$ cat src/rtl/ps2_key_ctrl.sv
`default_nettype none
// ============================================================================
//  Module   : ps2_key_ctrl
//  Purpose  : Sequencer between the PS/2 byte receiver and the scancode
//             decoder. Parses set-2 make / F0 break / E0 extended sequences,
//             filters typematic repeats and controller status bytes, and
//             emits one write pulse plus scancode per accepted key press.
//  Revision : 1.0  initial release
// ============================================================================
module ps2_key_ctrl #(
  parameter int TIMEOUT_CYC = 1000000,  // cycles a prefix state waits before abort
  parameter int CNT_W       = 20,       // timeout counter width, holds TIMEOUT_CYC-1
  parameter bit REPEAT_EN   = 1'b0      // 1 = pass typematic repeats of the held key
) (
  input  logic       clk,
  input  logic       rst,        // asynchronous, active-low
  input  logic       rx_valid,
  input  logic [7:0] rx_data,
  input  logic       rx_err,
  output logic       write,
  output logic [7:0] data,
  output logic       key_held,
  output logic       sync_err
);

  // Byte values with protocol meaning
  localparam logic [7:0] C_BREAK  = 8'hF0;
  localparam logic [7:0] C_EXT    = 8'hE0;
  localparam logic [CNT_W-1:0] C_CNT_LAST = CNT_W'(TIMEOUT_CYC - 1);
  localparam logic [CNT_W-1:0] C_CNT_ONE  = CNT_W'(1);

  typedef enum logic [1:0] {
    ST_IDLE      = 2'd0,
    ST_BREAK     = 2'd1,
    ST_EXT       = 2'd2,
    ST_EXT_BREAK = 2'd3
  } state_t;

  state_t           state_q, state_d;
  logic [CNT_W-1:0] cnt_q, cnt_d;
  logic [7:0]       last_code_q, last_code_d;
  logic             key_held_q, key_held_d;
  logic             write_q, write_d;
  logic [7:0]       data_q, data_d;
  logic             sync_err_q, sync_err_d;

  logic             repeat_hit;
  logic             timeout_hit;

  // Pause prefix, BAT result, ack, resend, echo and overrun bytes never
  // reach the decoder; they are dropped while idle.
  function automatic logic is_status(input logic [7:0] b);
    logic r;
    r = 1'b0;
    case (b)
      8'hE1, 8'hAA, 8'hFA, 8'hFE, 8'hEE, 8'h00, 8'hFF: r = 1'b1;
      default: r = 1'b0;
    endcase
    return r;
  endfunction

  // Typematic repeat detection: only meaningful when repeats are suppressed.
  generate
    if (REPEAT_EN) begin : g_repeat_pass
      assign repeat_hit = 1'b0;
    end else begin : g_repeat_block
      assign repeat_hit = key_held_q && (rx_data == last_code_q);
    end
  endgenerate

  // A prefix state has waited its full budget with no byte arriving.
  assign timeout_hit = (state_q != ST_IDLE) && (cnt_q == C_CNT_LAST);

  // Next-state and output decode; priority is rx_err, then rx_valid, then timeout.
  always_comb begin
    state_d     = state_q;
    cnt_d       = cnt_q;
    last_code_d = last_code_q;
    key_held_d  = key_held_q;
    write_d     = 1'b0;
    data_d      = data_q;
    sync_err_d  = 1'b0;

    if (rx_err) begin
      // A corrupted byte may have been part of a sequence; restart parsing.
      state_d    = ST_IDLE;
      cnt_d      = '0;
      sync_err_d = 1'b1;
    end else if (rx_valid) begin
      cnt_d = '0;
      case (state_q)
        ST_IDLE: begin
          if (rx_data == C_BREAK) begin
            state_d = ST_BREAK;
          end else if (rx_data == C_EXT) begin
            state_d = ST_EXT;
          end else if (is_status(rx_data)) begin
            state_d = ST_IDLE;
          end else if (!repeat_hit) begin
            write_d     = 1'b1;
            data_d      = rx_data;
            last_code_d = rx_data;
            key_held_d  = 1'b1;
          end
        end
        ST_BREAK: begin
          // Releasing an older key while a newer one is held keeps key_held set.
          if (rx_data == last_code_q) begin
            key_held_d = 1'b0;
          end
          state_d = ST_IDLE;
        end
        ST_EXT: begin
          // The decoder has no extended map, so extended makes are dropped.
          if (rx_data == C_BREAK) begin
            state_d = ST_EXT_BREAK;
          end else begin
            state_d = ST_IDLE;
          end
        end
        ST_EXT_BREAK: begin
          state_d = ST_IDLE;
        end
        default: begin
          state_d = ST_IDLE;
        end
      endcase
    end else if (state_q == ST_IDLE) begin
      cnt_d = '0;
    end else if (timeout_hit) begin
      state_d    = ST_IDLE;
      cnt_d      = '0;
      sync_err_d = 1'b1;
    end else begin
      cnt_d = cnt_q + C_CNT_ONE;
    end
  end

  // State, bookkeeping and registered outputs.
  always_ff @(posedge clk or negedge rst) begin
    if (!rst) begin
      state_q     <= ST_IDLE;
      cnt_q       <= '0;
      last_code_q <= 8'h00;
      key_held_q  <= 1'b0;
      write_q     <= 1'b0;
      data_q      <= 8'h00;
      sync_err_q  <= 1'b0;
    end else begin
      state_q     <= state_d;
      cnt_q       <= cnt_d;
      last_code_q <= last_code_d;
      key_held_q  <= key_held_d;
      write_q     <= write_d;
      data_q      <= data_d;
      sync_err_q  <= sync_err_d;
    end
  end

  assign write    = write_q;
  assign data     = data_q;
  assign key_held = key_held_q;
  assign sync_err = sync_err_q;

endmodule
`default_nettype wire

$ cat config.mk
export PLATFORM = ihp-sg13g2
export DESIGN_NAME = ps2_key_ctrl
export DESIGN_NICKNAME = d
export VERILOG_FILES = /design/src/rtl/ps2_key_ctrl.sv
export SDC_FILE = /design/constraint.sdc
export NUM_CORES = 1
export LEC_CHECK = 0
export BUFFER_PORTS_ARGS = -buffer_cell sg13g2_buf_2
export CORE_UTILIZATION = 59
export CTS_BUF_LIST = sg13g2_buf_2
export CTS_CLUSTER_SIZE = 5
export DETAILED_ROUTE_END_ITERATION = 8
export PLACE_DENSITY = 0.89
export SLEW_MARGIN = 25
export SYNTH_ARGS = -nofsm -noshare
export SYNTH_HDL_FRONTEND = slang
export SYNTH_SLANG_ARGS = --single-unit
$ cat constraint.sdc
create_clock -name clk -period 1.3 [get_ports clk]
set_input_delay 0 -clock clk [delete_from_list [all_inputs] [get_ports clk]]
set_output_delay 0 -clock clk [all_outputs]
set_load 0.05 [all_outputs]
==> metrics.csv, run 1 <==
metric,value,unit
Setup Skew,0.00702,ns
crit path time final,1.21,ns
first-pass GRT wire length,8.78,mm
vias per cell,6.55,
period utilisation layout,0.931,
post-synthesis sequential area ratio,0.528,
CTS tree,built,
core box area,4870,sq um
dominant synthesized flop cell,dfrbpq_1,
CTS Buffer Depth,2,
Reg2Reg Setup Slack,0.09,ns
Mapped Avg Cell Area,18.2,sq um
TritonCTS Sinks,33,
Initial Util,0.629,
static leakage,101,nW
area of the multi-input gates,1380,sq um
RR Startpoint,cnt_q[1]$_DFF_PN0_,
post-synth top area share,0.528,
Synth-to-Final Area Change,17.9,%
share of cells above drive strength 1,0.170,
final hold violation count,0,
# IOs,23,
leading post-synthesis cells by cell area,"dfrbpq_1, xnor2_1, nor2_1",
initial antenna violation count,0,
fin. max-slew vios,0,
die area,11500,sq um
Worst EP arrival,1.33,ns
clock slew seen by the registers of the worst setup and hold paths,0.06,ns
critical-path cell list,"nand4_1, nor4_2, buf_2, nand4_1, xor2_1, nor2_2",
crit-path max FO,6,
crit path launch,cnt_q[1]$_DFF_PN0_,
busiest grt layer,Metal2,
Commonest cells post-synth,"dfrbpq_1, nor2_1, nand3_1, xnor2_1, xor2_1",
grt Metal4 use,0.00857,
total power,2.07,mW
GRT Overall Usage,0.0709,
Antenna Cells,0,
Area after DPL,3290,sq um
dpl cells,196,
Setup-failing EPs final,0,
cell area after layout,3610,sq um
Die Span Y,107,um
via count,1468,
# Taps,0,
CTS Root Cell,buf_2,
pre-CTS setup slack,0.0593,ns
GPL Wtd Cong,0.466,
Final WS setup,0.0893,ns
Crit. End Element,flip-flop,
Pwr Density,573,nW/um^2
Min Hold Slack,0.0328,ns
post-synth design cell area,3060,sq um
number of synthesized register bits,33,
Peak supply drop,6.50,mV
max-fanout violation count,0,
number of distinct library cells after synthesis,27,
dominant cell by count in the synthesized netlist,dfrbpq_1,
H-tree depth,3,
gr ovfl total,0,
yosys warns,1,
Metal2 Use GR,0.189,
Final HPWL DP,3.84,mm
Routed WL,5.55,mm
status,completed,
num rows,18,
max_cap viols,0,
critical path startpoint category,flip-flop,
Final ANT Viol Nets,0,
fillers,201,
slowest cell delay on critical path,0.26,ns
slowest CP cell,nand4_1,
cts bufs inserted,9,
initial DRC count,105,
vias in the first global route,1473,
largest net degree at the start of global routing,9,
most frequent cell on the critical path,nand4_1,
IO Port Bufs,22,
Synthesized Nets,180,
Least-Margin Pin Slew,0.255,ns
First-pass DRT Iterations,4,
Remaining DRCs,0,
Mapped Cells,168,
Achievable Freq,826,MHz
Non-Filler Instances,224,
Slew HR,0.898,
Hold Path Class,in -> reg,
Register Area,1620,sq um
Nets,231,
clock latency on the worst-skew pair,0.24,ns
Worst Path Required,1.42,ns
Setup CP Type,reg -> reg,
start point of the worst hold path,rx_data[0],
post-synth top area cell,dfrbpq_1,
Metal3 usage,0.0984,
Die W,107,um
routed len/inst,24.8,um
[worst paths after layout]
check	to	cells after the start
max in group asynchronous	cnt_q[14]$_DFF_PN0_	4
worst max register to register	cnt_q[18]$_DFF_PN0_	6
worst max-delay path	cnt_q[18]$_DFF_PN0_	6
min in group asynchronous	data[2]$_DFFE_PN0P_	2
worst min register to register	cnt_q[0]$_DFF_PN0_	1
worst min-delay path	data[0]$_DFFE_PN0P_	2
[report_power, final]
group | internal, mW | total [mW] | switching (mW)
registers | 1.41 | 1.43 | 0.0234
clock network | 0.152 | 0.387 | 0.234
logic | 0.0999 | 0.249 | 0.149
total | 1.66 | 2.07 | 0.407
[cell usage in the layout, fill, tap and decap left out, types with 8 or more instances in the layout]
cell type	instances
nor2_1	25
buf_2	32
inv_1	13
mux2_1	8
dfrbpq_1	32
nand4_1	9
nand3_1	15
buf_1	9
xor2_1	12
xnor2_1	15
dlygate4sd3_1	10
[cells by family (layout without fill, tap and decap cells)]
| logic type | count (synthesis) | in the layout | share of synthesized area |
|---|---|---|---|
| simple gates | 83 | 83 | 0.249 |
| compound gates | 8 | 8 | 0.0243 |
| xor+xnor | 27 | 27 | 0.128 |
| flops | 33 | 33 | 0.528 |
| buf+inv | 9 | 65 | 0.0225 |
| mux | 8 | 8 | 0.0475 |
[metal layers]
layer | routed length (um) | part of all wire
Metal2 | 2930 | 0.53
Metal5 | 0 | 0
Metal3 | 2100 | 0.38
Metal4 | 520 | 0.094
[through the flow]
step	util	TNS [ns]
floorplan	-	0
global placement	0.676	0
detailed placement	0.676	0
CTS	0.727	0
global route	0.741	-0.0129
finish	0.741	0
[state kept, by name, summed over array words and instances (netlist names)]
name / cells
cnt_q: 20
data: 8
state_q: 2
key_held: 1
sync_err: 1
write: 1
[timing repair]
action / in CTS / in global routing
endpoints found under the hold margin: 8 / 2
setup endpoints to repair: 0 / 15
hold buffers: 8 / 2
setup buffers: 0 / 2
resized for setup: 0 / 4
[layout make-up]
type | instances | area share
clock buffers | 9 | 0.0226
clock inverters | 7 | 0.0106
inverters | 6 | 0.00905
multi-input cells | 126 | 0.384
flip-flops and latches | 33 | 0.449
repair buffers | 43 | 0.125
[worst max-delay path, delay by kind of cell (launching register included)]
kind | cells | cell delay, ns
simple gates | 4 | 0.60
flops | 1 | 0.24
buf+inv | 1 | 0.14
xor+xnor | 1 | 0.13
(Power assumes the default switching activity.)
==> inputs of run 2 (changes only) <==
--- a/config.mk
+++ b/config.mk
@@ -5,12 +5,12 @@
 export SDC_FILE = /design/constraint.sdc
 export NUM_CORES = 1
 export LEC_CHECK = 0
-export BUFFER_PORTS_ARGS = -buffer_cell sg13g2_buf_2
-export CORE_UTILIZATION = 59
+export CORE_UTILIZATION = 57
 export CTS_BUF_LIST = sg13g2_buf_2
 export CTS_CLUSTER_SIZE = 5
 export DETAILED_ROUTE_END_ITERATION = 8
-export PLACE_DENSITY = 0.89
+export DONT_BUFFER_PORTS = 1
+export PLACE_DENSITY = 0.85
 export SLEW_MARGIN = 25
 export SYNTH_ARGS = -nofsm -noshare
 export SYNTH_HDL_FRONTEND = slang
==> constraint.sdc (replaced) <==
create_clock -name clk -period 0.99 [get_ports clk]
set_input_delay 0 -clock clk [delete_from_list [all_inputs] [get_ports clk]]
set_output_delay 0 -clock clk [all_outputs]
set_load 0.05 [all_outputs]
==> metrics.csv, run 2 (synthesized netlist as in run 1, its figures left out) <==
metric,value,unit
status,"complete, but fails checks",
failing checks,negative setup slack,
routed wl Metal3,2.28,mm
max reg flops,20,
Worst Path Required,1.11,ns
Reg2Reg Setup Slack,-0.13,ns
Achievable Freq,894,MHz
Pwr Density,690,nW/um^2
cell area after layout,3930,sq um
total power,2.71,mW
critical path startpoint category,flip-flop,
GPL Wtd Cong,0.515,
slowest cell delay on critical path,0.20,ns
Least-Margin Pin Slew,0.245,ns
core box area,5240,sq um
Setup Skew,0.00870,ns
clock latency on the worst-skew pair,0.24,ns
Worst EP arrival,1.24,ns
post-route Metal2 wirelength,3.39,mm
Antenna Cells,0,
Remaining DRCs,0,
slowest CP cell,dfrbpq_1,
cts bufs inserted,9,
Final HPWL DP,3.80,mm
# IOs,23,
initial DRC count,138,
Final WS setup,-0.129,ns
dpl cells,210,
Crit. End Element,flip-flop,
via count,1549,
routed len/inst,23.2,um
Setup CP Type,reg -> reg,
num rows,19,
CTS Buffer Depth,2,
largest reg by FF count,cnt_q,
first-pass GRT wire length,9.15,mm
max-fanout violation count,0,
Buf/Inv on CP,1,
Min Hold Slack,0.0747,ns
Hold Path Class,in -> reg,
Die W,108,um
cell family with most CP delay,simple AND/OR/NAND/NOR gates,
Routed WL,5.95,mm
clock slew seen by the registers of the worst setup and hold paths,0.06,ns
final design utilization,0.750,
CTS tree,built,
max_cap viols,0,
vias in the first global route,1499,
Final ANT Viol Nets,0,
Worst R2R End,cnt_q[18]$_DFF_PN0_,
Die Span Y,108,um
path depth of the worst reg2reg path,6,
vias per cell,6.05,
crit-path max FO,5,
crit path time final,1.12,ns
most frequent cells in the layout,"buf_1, buf_2, nor2_1, dfrbpq_1",
TritonCTS Sinks,33,
Initial Util,0.584,
most frequent cell on the critical path,nand4_1,
Synth-to-Final Area Change,28.5,%
die area,11700,sq um
CTS Root Cell,buf_2,
Peak supply drop,4.63,mV
GRT Overall Usage,0.0697,
gr ovfl total,0,
First-pass DRT Iterations,4,
Setup-failing EPs final,24,
share of cells above drive strength 1,0.219,
IO Port Bufs,0,
period utilisation layout,1.13,
start point of the worst hold path,rx_data[4],
WL Metal4,256,um
Area after DPL,3390,sq um
final hold violation count,0,
# Taps,0,
initial antenna violation count,0,
RSZ-0062 raised after global routing,yes,
largest net degree at the start of global routing,34,
fin. max-slew vios,0,
Non-Filler Instances,256,
critical-path cell list,"nand4_1, nor4_2, buf_2, nand4_1, xor2_1, nor2_2",
Nets,263,
H-tree depth,3,
RR Startpoint,cnt_q[10]$_DFF_PN0_,
fillers,200,
static leakage,111,nW
"commonest non-fill, non-tap cell in the layout",buf_1,
Slew HR,0.902,
hold path depth,4,
Worst Hold Path EP,key_held$_DFFE_PN0P_,
==> run 2: metrics by stage <==
stage	worst slack, ns	setup TNS, ns
finish	-0.129	-1.82
global route	-0.198	-3.44
CTS	-0.0976	-4.16
detailed placement	-0.130	-1.18
global placement	-0.0767	-0.738
floorplan	-0.122	-1.24
==> run 2: cell type report <==
type | instances | area, sq um | share of cell area
inverters | 6 | 32.7 | 0.00831
clock inverters | 7 | 38.1 | 0.00969
clock buffers | 9 | 81.6 | 0.0208
multi-input cells | 126 | 1430 | 0.364
flip-flops and latches | 33 | 1640 | 0.418
repair buffers | 75 | 706 | 0.180
==> run 2: power by group <==
part | internal, mW | total [mW] | switching [mW]
clock | 0.200 | 0.522 | 0.322
combinational | 0.117 | 0.298 | 0.181
sequential | 1.86 | 1.89 | 0.0300
==> run 2: how the worst max path moves through the flow <==
stage | startpoint | endpoint | slack (ns) | cells past startpoint
CTS | rst | cnt_q[15]$_DFF_PN0_ | -0.1 | 1
floorplan | data[3]$_DFFE_PN0P_ | data[2]$_DFFE_PN0P_ | -0.12 | 6
global route | cnt_q[10]$_DFF_PN0_ | cnt_q[18]$_DFF_PN0_ | -0.20 | 6
detailed placement | cnt_q[13]$_DFF_PN0_ | cnt_q[18]$_DFF_PN0_ | -0.13 | 6
finish | cnt_q[10]$_DFF_PN0_ | cnt_q[18]$_DFF_PN0_ | -0.13 | 6
global placement | cnt_q[12]$_DFF_PN0_ | cnt_q[18]$_DFF_PN0_ | -0.08 | 6
==> run 2: tightest hold or removal path, cell delays in order <==
cell and delay [ns]:
o21ai_1 0.03, nand3_1 0.10, nand3_1 0.07, a22oi_1 0.07
==> run 2: metal layers <==
layer   track usage  part of all wire
Metal2        0.195              0.57
Metal3       0.0971              0.38
Metal4     0.000407             0.043
Metal5            0            0.0034
==> run 2: timing repair <==
item / 4_1_cts / 5_1_grt
hold buffers: 12 / 0
setup buffers: 7 / 8
gates resized for setup: 21 / 11
pin swaps: 12 / 7
hold endpoints to repair: 45 / 0
setup endpoints to repair: 24 / 48
